### src/rtl/aux_int_ctrl.sv
// aux_int_ctrl: prioritised, nestable interrupt controller with edge capture, masking and ack/eret handshake.
module aux_int_ctrl #(
  parameter int NumSrc = 3,
  parameter logic [NumSrc-1:0] MaskInit = '0,
  localparam int IdW = (NumSrc > 1) ? $clog2(NumSrc) : 1
) (
  input  logic              clk,
  input  logic              rst_n,
  input  logic              en,
  input  logic [NumSrc-1:0] irq_raw,
  input  logic              mask_we,
  input  logic [NumSrc-1:0] mask_wdata,
  input  logic              irq_ack,
  input  logic              irq_eret,
  output logic              irq_req,
  output logic [IdW-1:0]    irq_id,
  output logic [NumSrc-1:0] mask,
  output logic [NumSrc-1:0] pending,
  output logic [NumSrc-1:0] isr,
  output logic              eret_err,
  output logic [31:0]       ack_cnt
);
  typedef enum logic {IDLE, REQ} state_t;
  state_t state_q, state_d;
  logic [NumSrc-1:0] s1_q, s2_q, s3_q;
  logic [NumSrc-1:0] mask_q, mask_d, pending_q, pending_d, isr_q, isr_d;
  logic [IdW-1:0] id_q, id_d, hi_id;
  logic err_q, err_d;
  logic [31:0] cnt_q, cnt_d;
  logic [NumSrc-1:0] edg, elig, top, sel;
  logic blk;
  always_comb begin
    edg = s2_q & ~s3_q;
    blk = 1'b0;
    elig = '0;
    top = '0;
    sel = '0;
    hi_id = '0;
    // A source is eligible only if no in-service bit sits at its own index or above.
    for (int i = NumSrc - 1; i >= 0; i--) begin
      blk = blk | isr_q[i];
      elig[i] = pending_q[i] & ~mask_q[i] & ~blk;
    end
    for (int i = 0; i < NumSrc; i++) begin
      if (elig[i]) hi_id = IdW'(i);
      if (isr_q[i]) top = NumSrc'(1) << i;
      sel[i] = (id_q == IdW'(i));
    end
    state_d = state_q;
    id_d = id_q;
    pending_d = pending_q | edg;
    isr_d = isr_q;
    err_d = err_q;
    cnt_d = cnt_q;
    mask_d = mask_we ? mask_wdata : mask_q;
    if (en) begin
      if (irq_eret) begin
        err_d = err_q | (isr_q == '0);
        isr_d = isr_q & ~top;
      end
      if (state_q == IDLE && |elig) begin
        state_d = REQ;
        id_d = hi_id;
      end
      // Ack applies after any same-cycle eret; a new edge re-sets the cleared pending bit.
      if (state_q == REQ && irq_ack) begin
        state_d = IDLE;
        pending_d = (pending_q & ~sel) | edg;
        isr_d = isr_d | sel;
        cnt_d = cnt_q + 32'd1;
      end
    end
  end
  always_ff @(posedge clk or negedge rst_n) begin
    if (!rst_n) begin
      state_q <= IDLE;
      s1_q <= '0;
      s2_q <= '0;
      s3_q <= '0;
      mask_q <= MaskInit;
      pending_q <= '0;
      isr_q <= '0;
      id_q <= '0;
      err_q <= 1'b0;
      cnt_q <= '0;
    end else begin
      state_q <= state_d;
      s1_q <= irq_raw;
      s2_q <= s1_q;
      s3_q <= s2_q;
      mask_q <= mask_d;
      pending_q <= pending_d;
      isr_q <= isr_d;
      id_q <= id_d;
      err_q <= err_d;
      cnt_q <= cnt_d;
    end
  end
  assign irq_req = (state_q == REQ);
  assign irq_id = id_q;
  assign mask = mask_q;
  assign pending = pending_q;
  assign isr = isr_q;
  assign eret_err = err_q;
  assign ack_cnt = cnt_q;
endmodule

### config.mk
export PLATFORM = ihp-sg13g2
export DESIGN_NAME = aux_int_ctrl
export DESIGN_NICKNAME = d
export VERILOG_FILES = /design/src/rtl/aux_int_ctrl.sv
export SDC_FILE = /design/constraint.sdc
export NUM_CORES = 1
export LEC_CHECK = 0
export ABC_AREA = 1
export BUFFER_PORTS_ARGS = -buffer_cell sg13g2_buf_2
export CAP_MARGIN = 20
export CORE_AREA = 20 20 112 115
export DETAILED_ROUTE_END_ITERATION = 12
export DIE_AREA = 0 0 132 135
export HOLD_SLACK_MARGIN = 0.1
export PLACE_DENSITY_LB_ADDON = 0.1
export SLEW_MARGIN = 20
export SYNTH_ARGS = -nofsm -noshare
export SYNTH_HDL_FRONTEND = slang
export SYNTH_SLANG_ARGS = --single-unit
### constraint.sdc
create_clock -name clk -period 2.1 [get_ports clk]
set_input_delay 0.21 -clock clk [delete_from_list [all_inputs] [get_ports clk]]
set_output_delay 0.21 -clock clk [all_outputs]
set_load 0.02 [all_outputs]
### ihp-sg13g2_excerpts/config.mk
# Excerpt of ihp-sg13g2/config.mk
# The design's config.mk overrides what is set with ?=.
export DONT_USE_CELLS += \
sg13g2_lgcp_1 \
sg13g2_sighold \
sg13g2_slgcp_1 \
sg13g2_dfrbp_2
export IO_PLACER_V ?= Metal2
export IO_PLACER_H ?= Metal3
export MIN_ROUTING_LAYER    ?= Metal2
export MAX_ROUTING_LAYER    ?= Metal5
### ihp-sg13g2_excerpts/tech.lef
# Excerpt of ihp-sg13g2/lef/sg13g2_tech.lef
LAYER Metal2
  TYPE ROUTING ;
  DIRECTION VERTICAL ;
  PITCH 0.48 ;
  WIDTH 0.20 ;
END Metal2
LAYER Metal3
  TYPE ROUTING ;
  DIRECTION HORIZONTAL ;
  PITCH 0.42 ;
  WIDTH 0.20 ;
END Metal3
LAYER Metal4
  TYPE ROUTING ;
  DIRECTION VERTICAL ;
  PITCH 0.48 ;
  WIDTH 0.20 ;
END Metal4
LAYER Metal5
  TYPE ROUTING ;
  DIRECTION HORIZONTAL ;
  PITCH 0.42 ;
  WIDTH 0.20 ;
END Metal5
# Excerpt of ihp-sg13g2/lef/sg13g2_stdcell.lef
SITE CoreSite
  CLASS CORE ;
  SIZE 0.48 BY 3.78 ;
END CoreSite
### ihp-sg13g2_excerpts/setRC.tcl
# Excerpt of ihp-sg13g2/setRC.tcl
# kohm/um and pF/um, for estimates until the routed wires are extracted.
set_layer_rc -layer Metal2 -resistance 2.53519E-03 -capacitance 1.69121E-04
set_layer_rc -layer Metal3 -resistance 1.54329E-03 -capacitance 1.82832E-04
set_layer_rc -layer Metal4 -resistance 6.31424E-04 -capacitance 1.66454E-04
set_layer_rc -layer Metal5 -resistance 6.84051E-04 -capacitance 8.57431E-05
set_wire_rc -signal -resistance 2.07259E-03 -capacitance 1.73072E-04
set_wire_rc -clock -resistance 2.48603E-03 -capacitance 1.44812E-04
### ihp-sg13g2_excerpts/cells.lib
/* An excerpt, not the whole library; the values are those that the flow read. Cells: for some kinds
   of gate, the type with the most instances after synthesis (run 1). Some cells of the worst setup
   path after layout (run 1) are included. Some of that path's arcs have their delay table, with
   only the index points near the path's slews and loads. Of an arc's conditions, only those that
   set its delay on the path are kept. The other tables are samples, cut to their first index
   points. Everything else is left out. */
/* ihp-sg13g2/lib/sg13g2_stdcell_typ_1p20V_25C.lib */
library (sg13g2_stdcell_typ_1p20V_25C) {
  delay_model : table_lookup;
  capacitive_load_unit (1,pf);
  leakage_power_unit : "1pW";
  time_unit : "1ns";
  voltage_unit : "1V";
  input_threshold_pct_fall : 50;
  input_threshold_pct_rise : 50;
  nom_temperature : 25;
  nom_voltage : 1.2;
  output_threshold_pct_fall : 50;
  output_threshold_pct_rise : 50;
  slew_lower_threshold_pct_fall : 20;
  slew_lower_threshold_pct_rise : 20;
  slew_upper_threshold_pct_fall : 80;
  slew_upper_threshold_pct_rise : 80;
  operating_conditions (sg13g2_stdcell_typ_1p20V_25C) {
    process : 1;
    temperature : 25;
    voltage : 1.2;
  }
  power_lut_template (POWER_7x7ds1) {
    variable_1 : input_transition_time;
    variable_2 : total_output_net_capacitance;
  }
  lu_table_template (TIMING_DELAY_7x7ds1) {
    variable_1 : input_net_transition;
    variable_2 : total_output_net_capacitance;
  }
  power_lut_template (passive_POWER_7x1ds1) {
    variable_1 : input_transition_time;
  }
  cell (sg13g2_a21oi_1) {
    area : 9.072;
    cell_leakage_power : 114.477;
    pin (Y) {
      direction : "output";
      function : "!((A1*A2)+B1)";
    }
    pin (A1) {
      direction : "input";
      capacitance : 0.00301392;
      rise_capacitance : 0.00298592;
      fall_capacitance : 0.00304192;
    }
    pin (A2) {
      direction : "input";
      capacitance : 0.00304949;
      rise_capacitance : 0.00309582;
      fall_capacitance : 0.00300316;
    }
    pin (B1) {
      direction : "input";
      capacitance : 0.00287829;
      rise_capacitance : 0.0029488;
      fall_capacitance : 0.00280779;
    }
  }
  cell (sg13g2_dfrbpq_1) {
    area : 48.9888;
    cell_leakage_power : 510.516;
    pin (Q) {
      direction : "output";
      function : "IQ";
      timing () {
        related_pin : "CLK";
        timing_sense : non_unate;
        timing_type : rising_edge;
        cell_rise (TIMING_DELAY_7x7ds1) {
          index_1 ("0.0186, 0.0966");
          index_2 ("0.001, 0.0234");
          values ( \
            "0.156312, 0.221556", \
            "0.193883, 0.259702" \
          );
        }
      }
    }
    pin (CLK) {
      direction : "input";
      capacitance : 0.00276968;
      rise_capacitance : 0.00296935;
      fall_capacitance : 0.00253673;
      internal_power () {
        rise_power (passive_POWER_7x1ds1) {
          index_1 ("0.0186, 0.0966");
          values ( \
            "0.0110468, 0.0106605" \
          );
        }
      }
    }
    pin (D) {
      direction : "input";
      capacitance : 0.00141962;
      rise_capacitance : 0.00140953;
      fall_capacitance : 0.00142972;
    }
    pin (RESET_B) {
      direction : "input";
      capacitance : 0.00508666;
      rise_capacitance : 0.00509659;
      fall_capacitance : 0.00507838;
    }
    ff (IQ,IQN) {
      clear : "RESET_B'";
      clocked_on : "CLK";
      next_state : "D";
    }
  }
  cell (sg13g2_inv_1) {
    area : 5.4432;
    cell_leakage_power : 63.0032;
    pin (Y) {
      direction : "output";
      function : "!(A)";
      internal_power () {
        related_pin : "A";
        rise_power (POWER_7x7ds1) {
          index_1 ("0.0186, 0.0966");
          index_2 ("0.001, 0.0234, 0.039");
          values ( \
            "0.00151837, 0.00195253, 0.00194656", \
            "0.00151792, 0.00171085, 0.00178751" \
          );
        }
      }
    }
    pin (A) {
      direction : "input";
      capacitance : 0.00286745;
      rise_capacitance : 0.0029192;
      fall_capacitance : 0.00281571;
    }
  }
  cell (sg13g2_nand2_1) {
    area : 7.2576;
    cell_leakage_power : 81.2456;
    pin (Y) {
      direction : "output";
      function : "!(A*B)";
      timing () {
        related_pin : "A";
        timing_sense : negative_unate;
        timing_type : combinational;
        cell_fall (TIMING_DELAY_7x7ds1) {
          index_1 ("0.0186, 0.0966, 0.174");
          index_2 ("0.001, 0.0234, 0.039");
          values ( \
            "0.0301493, 0.124142, 0.187883", \
            "0.0529312, 0.165599, 0.230177", \
            "0.0657727, 0.201198, 0.27019" \
          );
        }
      }
    }
    pin (A) {
      direction : "input";
      capacitance : 0.00288593;
      rise_capacitance : 0.00292764;
      fall_capacitance : 0.00284422;
    }
    pin (B) {
      direction : "input";
      capacitance : 0.00297812;
      rise_capacitance : 0.00309603;
      fall_capacitance : 0.0028602;
    }
  }
  cell (sg13g2_nand3_1) {
    area : 9.072;
    pin (Y) {
      direction : "output";
      function : "!(A*B*C)";
      timing () {
        related_pin : "A";
        timing_sense : negative_unate;
        timing_type : combinational;
        cell_fall (TIMING_DELAY_7x7ds1) {
          index_1 ("0.174, 0.3294");
          index_2 ("0.001, 0.0234");
          values ( \
            "0.0856332, 0.252329", \
            "0.108146, 0.311207" \
          );
        }
      }
    }
    pin (A) {
      direction : "input";
      capacitance : 0.00287977;
      rise_capacitance : 0.00291574;
      fall_capacitance : 0.0028438;
    }
    pin (B) {
      direction : "input";
      capacitance : 0.00300949;
      rise_capacitance : 0.00311491;
      fall_capacitance : 0.00290407;
    }
    pin (C) {
      direction : "input";
      capacitance : 0.00297917;
      rise_capacitance : 0.00310025;
      fall_capacitance : 0.00285809;
    }
  }
  cell (sg13g2_nand4_1) {
    area : 10.8864;
    pin (Y) {
      direction : "output";
      function : "!(A*B*C*D)";
      timing () {
        related_pin : "A";
        timing_sense : negative_unate;
        timing_type : combinational;
        cell_fall (TIMING_DELAY_7x7ds1) {
          index_1 ("0.0966, 0.174, 0.3294");
          index_2 ("0.001, 0.0234, 0.039");
          values ( \
            "0.0832838, 0.269501, 0.392465", \
            "0.101703, 0.302745, 0.426483", \
            "0.128065, 0.362824, 0.492718" \
          );
        }
      }
    }
    pin (A) {
      direction : "input";
      capacitance : 0.00287103;
      rise_capacitance : 0.00290247;
      fall_capacitance : 0.00283958;
    }
    pin (B) {
      direction : "input";
      capacitance : 0.00301034;
      rise_capacitance : 0.00310698;
      fall_capacitance : 0.00291369;
    }
    pin (C) {
      direction : "input";
      capacitance : 0.00302907;
      rise_capacitance : 0.00313842;
      fall_capacitance : 0.00291972;
    }
    pin (D) {
      direction : "input";
      capacitance : 0.00299934;
      rise_capacitance : 0.00312127;
      fall_capacitance : 0.00287742;
    }
  }
  cell (sg13g2_nor2b_2) {
    area : 12.7008;
    pin (Y) {
      direction : "output";
      function : "!(A+!B_N)";
      timing () {
        related_pin : "A";
        timing_sense : negative_unate;
        timing_type : combinational;
        cell_rise (TIMING_DELAY_7x7ds1) {
          index_1 ("0.0186, 0.0966");
          index_2 ("0.001, 0.0468");
          values ( \
            "0.0307219, 0.166918", \
            "0.0513053, 0.202243" \
          );
        }
      }
    }
    pin (A) {
      direction : "input";
      capacitance : 0.00567165;
      rise_capacitance : 0.00582798;
      fall_capacitance : 0.00551533;
    }
    pin (B_N) {
      direction : "input";
      capacitance : 0.00268047;
      rise_capacitance : 0.00272502;
      fall_capacitance : 0.00263592;
    }
  }
  cell (sg13g2_nor3_2) {
    area : 16.3296;
    pin (Y) {
      direction : "output";
      function : "!(A+B+C)";
      timing () {
        related_pin : "C";
        timing_sense : negative_unate;
        timing_type : combinational;
        cell_rise (TIMING_DELAY_7x7ds1) {
          index_1 ("0.0186, 0.0966, 0.174, 0.3294");
          index_2 ("0.001, 0.0468");
          values ( \
            "0.0462979, 0.253526", \
            "0.0695274, 0.282839", \
            "0.0837911, 0.313448", \
            "0.103388, 0.372808" \
          );
        }
      }
    }
    pin (A) {
      direction : "input";
      capacitance : 0.00575969;
      rise_capacitance : 0.00569391;
      fall_capacitance : 0.00582547;
    }
    pin (B) {
      direction : "input";
      capacitance : 0.0057518;
      rise_capacitance : 0.00575015;
      fall_capacitance : 0.00575344;
    }
    pin (C) {
      direction : "input";
      capacitance : 0.00557185;
      rise_capacitance : 0.00574315;
      fall_capacitance : 0.00540054;
    }
  }
  cell (sg13g2_xnor2_1) {
    area : 14.5152;
    pin (Y) {
      direction : "output";
      function : "!(A^B)";
      timing () {
        related_pin : "B";
        timing_sense : positive_unate;
        timing_type : combinational;
        when : "A";
        cell_fall (TIMING_DELAY_7x7ds1) {
          index_1 ("0.0186, 0.0966, 0.174");
          index_2 ("0.001, 0.0234, 0.039");
          values ( \
            "0.0719399, 0.16319, 0.226812", \
            "0.103958, 0.197621, 0.261463", \
            "0.124748, 0.219568, 0.283388" \
          );
        }
      }
    }
    pin (A) {
      direction : "input";
      capacitance : 0.00562179;
      rise_capacitance : 0.00565498;
      fall_capacitance : 0.0055886;
    }
    pin (B) {
      direction : "input";
      capacitance : 0.00508831;
      rise_capacitance : 0.00510961;
      fall_capacitance : 0.00506701;
    }
  }
}
Use of the excerpt's cells after synthesis (run 1)
{"lib_cell": "dfrbpq_1", "count": 54, "area_um2": 2645.4}
{"lib_cell": "inv_1", "count": 28, "area_um2": 152.4}
{"lib_cell": "nand2_1", "count": 18, "area_um2": 130.6}
{"lib_cell": "a21oi_1", "count": 16, "area_um2": 145.2}
{"lib_cell": "nand3_1", "count": 14, "area_um2": 127.0}
{"lib_cell": "xnor2_1", "count": 10, "area_um2": 145.2}
{"lib_cell": "nand4_1", "count": 8, "area_um2": 87.1}
{"lib_cell": "nor3_2", "count": 3, "area_um2": 49.0}
{"lib_cell": "nor2b_2", "count": 2, "area_um2": 25.4}
{"lib_cell": "types not in the excerpt (10)", "count": 44, "area_um2": 453.6}
{"lib_cell": "all cells", "count": 197, "area_um2": 3960.8}

Slew, load and delay along the final worst setup path (run 1)
Extracted parasitics: loads include the wires, and delays are computed at the effective capacitance, not at the whole load.
{"block": "layout_path_start", "path_kind": "register to register", "launch_clk_at_ns": 0.2325}
{"lib_cell": "dfrbpq_1", "pins": "CLK to Q", "edges": "rise to rise", "input_wire_delay_ns": 0.0000, "input_transition_ns": 0.0477, "output_load_pF": 0.0181, "cell_delay_ns": 0.2202, "t_out_ns": 0.4526}
{"lib_cell": "nand2_1", "pins": "A to Y", "edges": "rise to fall", "input_wire_delay_ns": 0.0002, "input_transition_ns": 0.0812, "output_load_pF": 0.0102, "cell_delay_ns": 0.0930, "t_out_ns": 0.5459}
{"lib_cell": "nor2b_2", "pins": "A to Y", "edges": "fall to rise", "input_wire_delay_ns": 0.0001, "input_transition_ns": 0.0764, "output_load_pF": 0.0138, "cell_delay_ns": 0.0871, "t_out_ns": 0.6331}
{"lib_cell": "nand3_1", "pins": "B to Y", "edges": "rise to fall", "input_wire_delay_ns": 0.0002, "input_transition_ns": 0.0802, "output_load_pF": 0.0172, "cell_delay_ns": 0.1766, "t_out_ns": 0.8098}
{"lib_cell": "nor3_2", "pins": "C to Y", "edges": "fall to rise", "input_wire_delay_ns": 0.0003, "input_transition_ns": 0.1655, "output_load_pF": 0.0068, "cell_delay_ns": 0.1113, "t_out_ns": 0.9214}
{"lib_cell": "nand4_1", "pins": "A to Y", "edges": "rise to fall", "input_wire_delay_ns": 0.0001, "input_transition_ns": 0.0986, "output_load_pF": 0.0089, "cell_delay_ns": 0.1494, "t_out_ns": 1.0709}
{"lib_cell": "nor3_2", "pins": "C to Y", "edges": "fall to rise", "input_wire_delay_ns": 0.0000, "input_transition_ns": 0.1460, "output_load_pF": 0.0170, "cell_delay_ns": 0.1567, "t_out_ns": 1.2277}
{"lib_cell": "nand4_1", "pins": "A to Y", "edges": "rise to fall", "input_wire_delay_ns": 0.0001, "input_transition_ns": 0.1502, "output_load_pF": 0.0167, "cell_delay_ns": 0.2338, "t_out_ns": 1.4615}
{"lib_cell": "nor3_2", "pins": "C to Y", "edges": "fall to rise", "input_wire_delay_ns": 0.0002, "input_transition_ns": 0.2214, "output_load_pF": 0.0210, "cell_delay_ns": 0.1951, "t_out_ns": 1.6568}
{"lib_cell": "nand3_1", "pins": "A to Y", "edges": "rise to fall", "input_wire_delay_ns": 0.0002, "input_transition_ns": 0.1831, "output_load_pF": 0.0103, "cell_delay_ns": 0.1568, "t_out_ns": 1.8138}
{"lib_cell": "xnor2_1", "pins": "B to Y", "edges": "fall to fall", "input_wire_delay_ns": 0.0001, "input_transition_ns": 0.1273, "output_load_pF": 0.0017, "cell_delay_ns": 0.1151, "t_out_ns": 1.9290}
{"block": "layout_capture", "t_arrival_ns": 1.9290, "required_time_ns": 2.2214, "path_slack_ns": 0.2924}

==> impl_metrics.env, run 1 <==
export IMPL_outcome="completed"
export IMPL_synth_seq_area_share_pct=66.79
export IMPL_yosys_warnings=1
export IMPL_crit_path_cell_trace="nand2_1, nor2b_2, nand3_1, nor3_2, nand4_1, nor3_2, nand4_1, nor3_2, nand3_1, xnor2_1"
export IMPL_synthTopCellsByCount="54 x dfrbpq_1, 28 x inv_1, 18 x nand2_1, 16 x a21oi_1, 14 x nand3_1"
export IMPL_synth_most_common_cell="dfrbpq_1"
export IMPL_first_iter_violations=63
export IMPL_setup_viol=0
export IMPL_synth_seq_cells=54
export IMPL_crit_fanout=5
export IMPL_synth_nets=209
export IMPL_diodes=0
export IMPL_crit_path_top_delay_cell="nand4_1"
export IMPL_vias=1493
export IMPL_reg2reg_from="ack_cnt[0]"
export IMPL_clock_latency_ns=0.23
export IMPL_gp_congestion=0.5061
export IMPL_numClockSinks=54
export IMPL_drv_cap=0
export IMPL_cp_endpoint="ack_cnt[28]"
export IMPL_ios=57
export IMPL_drtPass1Iterations=4
export IMPL_crit_buf_inv=0
export IMPL_cts_setup_buffers=0
export IMPL_final_layout_size_suffix_gt1_share_pct=25.45
export IMPL_hold_path_class="in -> reg"
export IMPL_grt_max_degree=9
export IMPL_grt_pass1_wl_mm=10.24
export IMPL_slew_viol_final=0
export IMPL_fin_skew_ns=0.005121
export IMPL_synth_top_cell_area_share_pct=66.79
export IMPL_cp_top_family="simple AND/OR/NAND/NOR gates"
export IMPL_hold_buffers=3
export IMPL_cts_htree_levels=3
export IMPL_wl_per_cell_um=23.89
export IMPL_regToRegSetupSlack_ns=0.29
export IMPL_cp_arrival_ns=1.93
export IMPL_yosys_top_cells_area="dfrbpq_1 67%, inv_1 3.8%, a21oi_1 3.7%"
export IMPL_worst_path_stages=10
export IMPL_grt_ovfl_total=0
export IMPL_power_leakage_uw=0.2512
export IMPL_numPortBuffers=56
export IMPL_postSynthAreaPerCell_sq_um=20.11
export IMPL_hold_viol=0
export IMPL_multiInputGateArea_sq_mm=0.001139
export IMPL_required_ns=2.22
export IMPL_netlist_area_sq_mm=0.003961
export IMPL_clk_pin_slew_worst_paths_ns=0.05
export IMPL_drt_wl_total_mm=6.666
export IMPL_ant_nets=0
export IMPL_tapCellCount=0
export IMPL_seq_area_sq_mm=0.002645
export IMPL_grt_antenna_before_repair=0
export IMPL_rows=24
export IMPL_start_util_pct=47.62
export IMPL_n_fill_cell=445
export IMPL_drv_fanout=0
export IMPL_grt_use_total_pct=5.360
export IMPL_area_growth_pct=19.42
export IMPL_total_power_uw=2282
export IMPL_rsz0062_at_grt="no"
export IMPL_cts_resized=0
export IMPL_cpMostUsedCell="nor3_2"
export IMPL_finalSetupTns_ns=0
export IMPL_root_buffer="buf_4"
export IMPL_dp_hpwl_mm=5.336
export IMPL_startpoint_type="flip-flop"
export IMPL_fp_dieH_um=135
export IMPL_nets=291
export IMPL_cts_buffers=9
export IMPL_fmax_ghz=0.5532
export IMPL_tightest_slew_ns=0.2303
export IMPL_period_needed_ns=1.808
export IMPL_crit_path_start="ack_cnt[0]"
export IMPL_slew_headroom_pct=90.82
export IMPL_period_share_pct=86.07
export IMPL_grt_pass1_vias=1598
export IMPL_r2r_end="ack_cnt[28]"
export IMPL_via_per_inst=5.351
export IMPL_synthFlopType="dfrbpq_1"
export IMPL_fp_dieW_um=132
export IMPL_worstSetupEndpointType="flip-flop"
export IMPL_design_core_area_sq_mm=0.008317
export IMPL_synth_area_leader_cell="dfrbpq_1"
export IMPL_criticalPathCategory="reg -> reg"
export IMPL_max_clock_path_buffers=2
export IMPL_power_density_mw_per_mm2=482.5
export IMPL_cts_tree="built"
export IMPL_synth_cell_types=19
export IMPL_die_area_sq_mm=0.01782
export IMPL_critPathMaxStageDelay_ns=0.23
export IMPL_irDropWorstVdd_mv=6.243
export IMPL_drc=0
export IMPL_syn_inst=197
export IMPL_r2r_worst_path_cells=10
-- power by group --
part | switching [uW] | internal (uW)
clock | 204 | 161
sequential | 59.6 | 1530
combinational | 193 | 137
-- registers in the layout (all words and copies together), names as in the netlist --
signal and flops:
ack_cnt 32, isr 3, mask 3, pending 3, s1_q 3, s2_q 3, s3_q 3, irq_id 2
eret_err 1, irq_req 1
-- worst reg2reg max path, stage by stage (launching register included) --
cell	delay, ns
dfrbpq_1	0.22
nand2_1	0.09
nor2b_2	0.09
nand3_1	0.18
nor3_2	0.11
nand4_1	0.15
nor3_2	0.16
nand4_1	0.23
nor3_2	0.20
nand3_1	0.16
xnor2_1	0.12
-- per-stage QoR --
stage | hold slack (ns) | setup WS [ns] | instance area, sq um | utilization, % | instances
final | 0.1315 | 0.2924 | 4730 | 56.87 | 279
after global routing | 0.1238 | 0.09009 | 4730 | 56.87 | 279
after CTS | 0.1226 | 0.2837 | 4730 | 56.87 | 279
after detailed placement | 0.1842 | 0.2801 | 4540 | 54.58 | 265
after global placement | 0.1843 | 0.3243 | 4540 | 54.58 | 265
after floorplan | 0.1836 | 0.2136 | 3961 | - | 197
-- worst min path at each step --
stage | depth (start not counted) | startpoint | to | slack, ns
6_report | 3 | mask_wdata[1] | mask[1] | 0.13
5_1_grt | 3 | mask_wdata[0] | mask[0] | 0.12
4_1_cts | 3 | mask_wdata[1] | mask[1] | 0.12
3_5_place_dp | 0 | s1_q[0] | s2_q[0] | 0.18
3_3_place_gp | 0 | s1_q[2] | s2_q[2] | 0.18
2_1_floorplan | 0 | s1_q[0] | s2_q[0] | 0.18
-- routing by layer --
metal / routed length (um) / track usage [%] / vias up
Metal2: 3522 / 12.98 / 637
Metal1: - / - / 848
Metal3: 3128 / 8.996 / 8
Metal5: 0 / 0 / -
Metal4: 14 / 0 / 0
-- area by class of cell --
| cell class | instances | area share, % |
|---|---|---|
| Inverter | 28 | 3.222 |
| Clock inverter | 2 | 0.2301 |
| Timing Repair Buffer | 72 | 13.77 |
| Clock buffer | 9 | 2.762 |
| Sequential cell | 54 | 55.93 |
| Multi-Input combinational cell | 114 | 24.09 |
-- cells by family (layout without fill, tap and decap cells) --
| family | after synthesis | in the layout | share of synthesized area [%] |
|---|---|---|---|
| AO/OA/AOI/OAI | 27 | 27 | 6.276 |
| XOR/XNOR | 19 | 19 | 6.963 |
| buffers and inverters | 29 | 111 | 4.443 |
| flip-flops | 54 | 54 | 66.79 |
| AND/OR/NAND/NOR | 68 | 68 | 15.53 |
-- cells in the final DEF (no fill, tap or decap), types with 2 or more instances in the layout --
cell type      synthesis  final
a21oi_1               16     16
buf_1                  0     13
buf_2                  0     56
buf_4                  0      9
dfrbpq_1              54     54
dlygate4sd3_1          0      3
inv_1                 28     30
nand2_1               18     18
nand2b_1               2      2
nand3_1               14     14
nand4_1                8      8
nor2_1                 9      9
nor2b_1                9      9
nor2b_2                2      2
nor3_2                 3      3
o21ai_1               10     10
xnor2_1               10     10
xor2_1                 9      9
Note: power is estimated with default switching activity, not from simulation.
==> inputs of run 2 (changes only) <==
Settings changed: PLACE_DENSITY set to 0.85, PLACE_DENSITY_LB_ADDON 0.1 to not set.
==> impl_metrics.env, run 2 (synthesis results as in run 1) <==
export IMPL_critPathMaxStageDelay_ns=0.25
export IMPL_grt_max_degree=9
export IMPL_most_common_layout_cells="56 x buf_2, 54 x dfrbpq_1, 30 x inv_1, 18 x nand2_1, 16 x a21oi_1"
export IMPL_design_core_area_sq_mm=0.008317
export IMPL_dp_hpwl_mm=5.373
export IMPL_power_leakage_uw=0.2506
export IMPL_min_path_cells=3
export IMPL_gp_congestion=0.4938
export IMPL_clock_latency_ns=0.23
export IMPL_criticalPathCategory="reg -> reg"
export IMPL_period_share_pct=89.85
export IMPL_power_density_mw_per_mm2=484.4
export IMPL_grt_pass1_wl_mm=10.32
export IMPL_cts_buffers=9
export IMPL_cp_top_family="simple AND/OR/NAND/NOR gates"
export IMPL_worstSetupEndpointType="flip-flop"
export IMPL_outcome="completed"
export IMPL_total_power_uw=2284
export IMPL_grt_ovfl_total=0
export IMPL_grt_pass1_vias=1666
export IMPL_metal2Wirelength_mm=3.645
export IMPL_p_sw_uw=459.1
export IMPL_finalSetupTns_ns=0
export IMPL_ant_nets=0
export IMPL_wl_per_cell_um=23.81
export IMPL_first_iter_violations=61
export IMPL_crit_path_cell_trace="nand2_1, nor2b_2, nand3_1, nor3_2, nand4_1, nor3_2, nand4_1, nor3_2, nand3_1, xnor2_1"
export IMPL_ios=57
export IMPL_vias=1496
export IMPL_clk_pin_slew_worst_paths_ns=0.05
export IMPL_tapCellCount=0
export IMPL_fin_skew_ns=0.004448
export IMPL_drc=0
export IMPL_max_clock_path_buffers=2
export IMPL_comb_power_share_pct=14.7
export IMPL_crit_fanout=5
export IMPL_numClockSinks=54
export IMPL_cp_arrival_ns=2.00
export IMPL_diodes=0
export IMPL_setup_viol=0
export IMPL_rsz0062_at_grt="no"
export IMPL_p_sw_share_pct=20.10
export IMPL_area_growth_pct=19.06
export IMPL_crit_buf_inv=0
export IMPL_post_place_ws_ns=0.2327
export IMPL_seq_power_share_pct=69.6
export IMPL_r2r_worst_path_cells=10
export IMPL_cts_htree_levels=3
export IMPL_n_fill_cell=452
export IMPL_final_layout_size_suffix_gt1_share_pct=25.63
export IMPL_start_util_pct=47.62
export IMPL_startpoint_type="flip-flop"
export IMPL_dr_wl_metal3_mm=2.888
export IMPL_drtPass1Iterations=4
export IMPL_tightest_slew_ns=0.2404
export IMPL_utilization_pct=56.70
export IMPL_rows=24
export IMPL_hold_viol=0
export IMPL_largest_register_ffs=32
export IMPL_cts_tree="built"
export IMPL_numPortBuffers=56
export IMPL_finalWorstSetupSlack_ns=0.2131
export IMPL_hold_path_class="in -> reg"
export IMPL_worst_path_stages=10
export IMPL_cpMostUsedCell="nor3_2"
export IMPL_drv_fanout=0
export IMPL_internal_power_uw=1825
export IMPL_die_area_sq_mm=0.01782
export IMPL_dpl_cell_count=263
export IMPL_drt_wl_total_mm=6.596
export IMPL_drv_cap=0
export IMPL_cts_setup_buffers=0
export IMPL_nets=289
export IMPL_metal4_length_um=61
export IMPL_slew_viol_final=0
export IMPL_period_needed_ns=1.887
export IMPL_fmax_ghz=0.5300
export IMPL_root_buffer="buf_4"
export IMPL_final_common_cell="buf_2"
export IMPL_irDropWorstVdd_mv=3.785
export IMPL_via_per_inst=5.401
export IMPL_grt_antenna_before_repair=0
export IMPL_crit_path_top_delay_cell="nand4_1"
export IMPL_fp_dieW_um=132
export IMPL_clock_power_share_pct=15.8
export IMPL_fp_dieH_um=135
export IMPL_stdcell_count=277
export IMPL_slew_headroom_pct=90.41
export IMPL_grt_use_total_pct=5.383
export IMPL_required_ns=2.22
run 2: changes by cell type in the layout (fill, tap and decap cells not counted), sizes merged:
| cell | before | now |
|---|---|---|
| buf | 78 | 76 |
run 2: layer usage:
layer	part of all wire [%]	vias up	global-route usage, %
Metal1	-	845	-
Metal2	55	639	14.15
Metal3	44	12	8.225
Metal4	0.92	0	0
Metal5	0	-	0
run 2: area by class of cell:
class / instances / area [sq um] / area share (%)
clock buffer: 9 / 130.6 / 2.770
clock inverter: 2 / 10.89 / 0.2309
inverter: 28 / 152.4 / 3.232
multi-input combinational: 114 / 1139 / 24.16
sequential: 54 / 2645 / 56.10
timing repair buffer: 70 / 636.9 / 13.51
run 2: stage by stage:
| step | area, sq um | hold WS (ns) |
|---|---|---|
| 5_1_grt | 4716 | 0.1180 |
| 6_report | 4716 | 0.1371 |
| 3_5_place_dp | 4525 | 0.1842 |
| 2_1_floorplan | 3961 | 0.1836 |
| 4_1_cts | 4716 | 0.1267 |
| 3_3_place_gp | 4525 | 0.1841 |
run 2: worst reg2reg max path, stage by stage, from the launching register on:
cell and delay (ns):
dfrbpq_1 0.23, nand2_1 0.10, nor2b_2 0.09, nand3_1 0.16, nor3_2 0.12, nand4_1 0.16, nor3_2 0.17, nand4_1 0.25
nor3_2 0.22, nand3_1 0.15, xnor2_1 0.12
run 2: path summary, 6_finish.rpt:
| kind | from | to | slack [ns] |
|---|---|---|---|
| worst max-delay path | ack_cnt[0] | ack_cnt[28] | 0.21 |
| worst min-delay path | mask_wdata[0] | mask[0] | 0.14 |
| worst max register to register | ack_cnt[0] | ack_cnt[28] | 0.21 |
| worst min register to register | s1_q[0] | s2_q[0] | 0.20 |
| max in group asynchronous | rst_n | s3_q[2] | 1.41 |
| min in group asynchronous | rst_n | ack_cnt[10] | 0.21 |
run 2: what timing repair did:
action,4_1_cts,5_1_grt
hold buffers,3,0
resized for setup,0,0
hold endpoints to repair,3,0
setup endpoints to repair,0,0
run 2: power by group through the flow:
stage / Combinational (uW) / Sequential [uW] / Clock [uW]
after detailed placement: 337 / 1610 / 0
after CTS: 342 / 1590 / 374
after global routing: 374 / 1600 / 405
after global placement: 332 / 1600 / 0
final: 335 / 1590 / 361
after floorplan: 131 / 1660 / 0
==> inputs of run 3 (changes only) <==
Settings changed: HOLD_SLACK_MARGIN 0.1 to 0.15.
==> impl_metrics.env, run 3 (synthesis results as in run 1) <==
export IMPL_grt_antenna_before_repair=0
export IMPL_numPortBuffers=56
export IMPL_grt_use_total_pct=5.561
export IMPL_tapCellCount=0
export IMPL_finalSetupTns_ns=0
export IMPL_slew_headroom_pct=90.41
export IMPL_first_iter_violations=65
export IMPL_largest_register_ffs=32
export IMPL_irDropWorstVdd_mv=3.786
export IMPL_drtPass1Iterations=4
export IMPL_cp_arrival_ns=2.00
export IMPL_criticalPathCategory="reg -> reg"
export IMPL_period_needed_ns=1.887
export IMPL_crit_buf_inv=0
export IMPL_startpoint_type="flip-flop"
export IMPL_tightest_slew_ns=0.2404
export IMPL_period_share_pct=89.84
export IMPL_fmax_ghz=0.5300
export IMPL_stdcell_count=282
export IMPL_drc=0
export IMPL_final_common_cell="buf_2"
export IMPL_start_util_pct=47.62
export IMPL_ios=57
export IMPL_rsz0062_at_grt="no"
export IMPL_design_core_area_sq_mm=0.008317
export IMPL_drv_cap=0
export IMPL_grt_ovfl_total=0
export IMPL_grt_max_degree=9
export IMPL_diodes=0
export IMPL_cts_buffers=9
export IMPL_critPathMaxStageDelay_ns=0.25
export IMPL_grt_pass1_vias=1687
export IMPL_most_common_layout_cells="56 x buf_2, 54 x dfrbpq_1, 30 x inv_1, 18 x nand2_1, 16 x a21oi_1"
export IMPL_power_density_mw_per_mm2=478.6
export IMPL_drt_wl_total_mm=6.833
export IMPL_regToRegSetupSlack_ns=0.21
export IMPL_drv_fanout=0
export IMPL_dp_hpwl_mm=5.373
export IMPL_crit_path_cell_trace="nand2_1, nor2b_2, nand3_1, nor3_2, nand4_1, nor3_2, nand4_1, nor3_2, nand3_1, xnor2_1"
export IMPL_rows=24
export IMPL_via_per_inst=5.429
export IMPL_crit_fanout=5
export IMPL_cts_htree_levels=3
export IMPL_cpMostUsedCell="nor3_2"
export IMPL_cts_setup_buffers=0
export IMPL_root_buffer="buf_4"
export IMPL_max_clock_path_buffers=2
export IMPL_die_area_sq_mm=0.01782
export IMPL_outcome="completed"
export IMPL_ant_nets=0
export IMPL_dpl_cell_count=263
export IMPL_cts_tree="built"
export IMPL_fp_dieW_um=132
export IMPL_required_ns=2.22
export IMPL_nets=294
export IMPL_fp_dieH_um=135
export IMPL_fin_skew_ns=0.004891
export IMPL_cp_top_family="simple AND/OR/NAND/NOR gates"
export IMPL_setup_viol=0
export IMPL_wl_per_cell_um=24.23
export IMPL_clock_latency_ns=0.23
export IMPL_hold_viol=0
export IMPL_crit_path_top_delay_cell="nand4_1"
export IMPL_vias=1531
export IMPL_slew_viol_final=0
export IMPL_hold_path_class="in -> reg"
export IMPL_final_layout_size_suffix_gt1_share_pct=25.18
export IMPL_worstSetupEndpointType="flip-flop"
export IMPL_power_leakage_uw=0.2474
export IMPL_grt_pass1_wl_mm=10.63
export IMPL_gp_congestion=0.4938
export IMPL_clk_pin_slew_worst_paths_ns=0.05
export IMPL_numClockSinks=54
export IMPL_area_growth_pct=21.12
[run 3: per-layer routing]
metal   routed length, um  track usage [%]
Metal2               3843            14.86
Metal3               2941            8.323
Metal4                 49                0
Metal5                  0                0
[run 3: power breakdown]
part / switching (uW) / internal (uW)
Combinational: 202 / 143
Clock: 201 / 161
Sequential: 61.4 / 1530
[run 3: worst reg2reg max path: cells and delay by family (launching register included)]
kind	cells	stage delay, ns
XOR/XNOR	1	0.12
flip-flops	1	0.23
AND/OR/NAND/NOR	9	1.42
[run 3: final cells by class]
cell class | instances | area [sq um]
Clock buffer | 9 | 130.6
Clock inverter | 2 | 10.89
Fill cell | 445 | 3520
Inverter | 28 | 152.4
Multi-Input combinational cell | 114 | 1139
Sequential cell | 54 | 2645
Timing Repair Buffer | 75 | 718.5
[run 3: what timing repair did]
action	CTS	global route
hold endpoints to repair	6	0
hold buffers	8	0
setup endpoints to repair	0	0
gates resized for setup	0	0
[run 3: path summary, 6_finish.rpt]
kind | start | endpoint | depth (start not counted)
worst max-delay path | ack_cnt[0] | ack_cnt[28] | 10
worst min-delay path | mask_we | mask[1] | 2
worst max register to register | ack_cnt[0] | ack_cnt[28] | 10
worst min register to register | s1_q[0] | s2_q[0] | 0
max in group asynchronous | rst_n | s3_q[2] | 3
min in group asynchronous | rst_n | ack_cnt[12] | 1
[run 3: stage by stage]
stage | utilization (%) | worst slack (ns) | instance area [sq um] | power [uW] | hold slack (ns)
2_1_floorplan | - | 0.2136 | 3961 | 1793 | 0.1836
3_3_place_gp | 54.41 | 0.3616 | 4525 | 1930 | 0.1841
3_5_place_dp | 54.41 | 0.2327 | 4525 | 1944 | 0.1842
4_1_cts | 57.68 | 0.2129 | 4797 | 2312 | 0.1555
5_1_grt | 57.68 | 0.03037 | 4797 | 2386 | 0.1619
6_report | 57.68 | 0.2134 | 4797 | 2296 | 0.1784
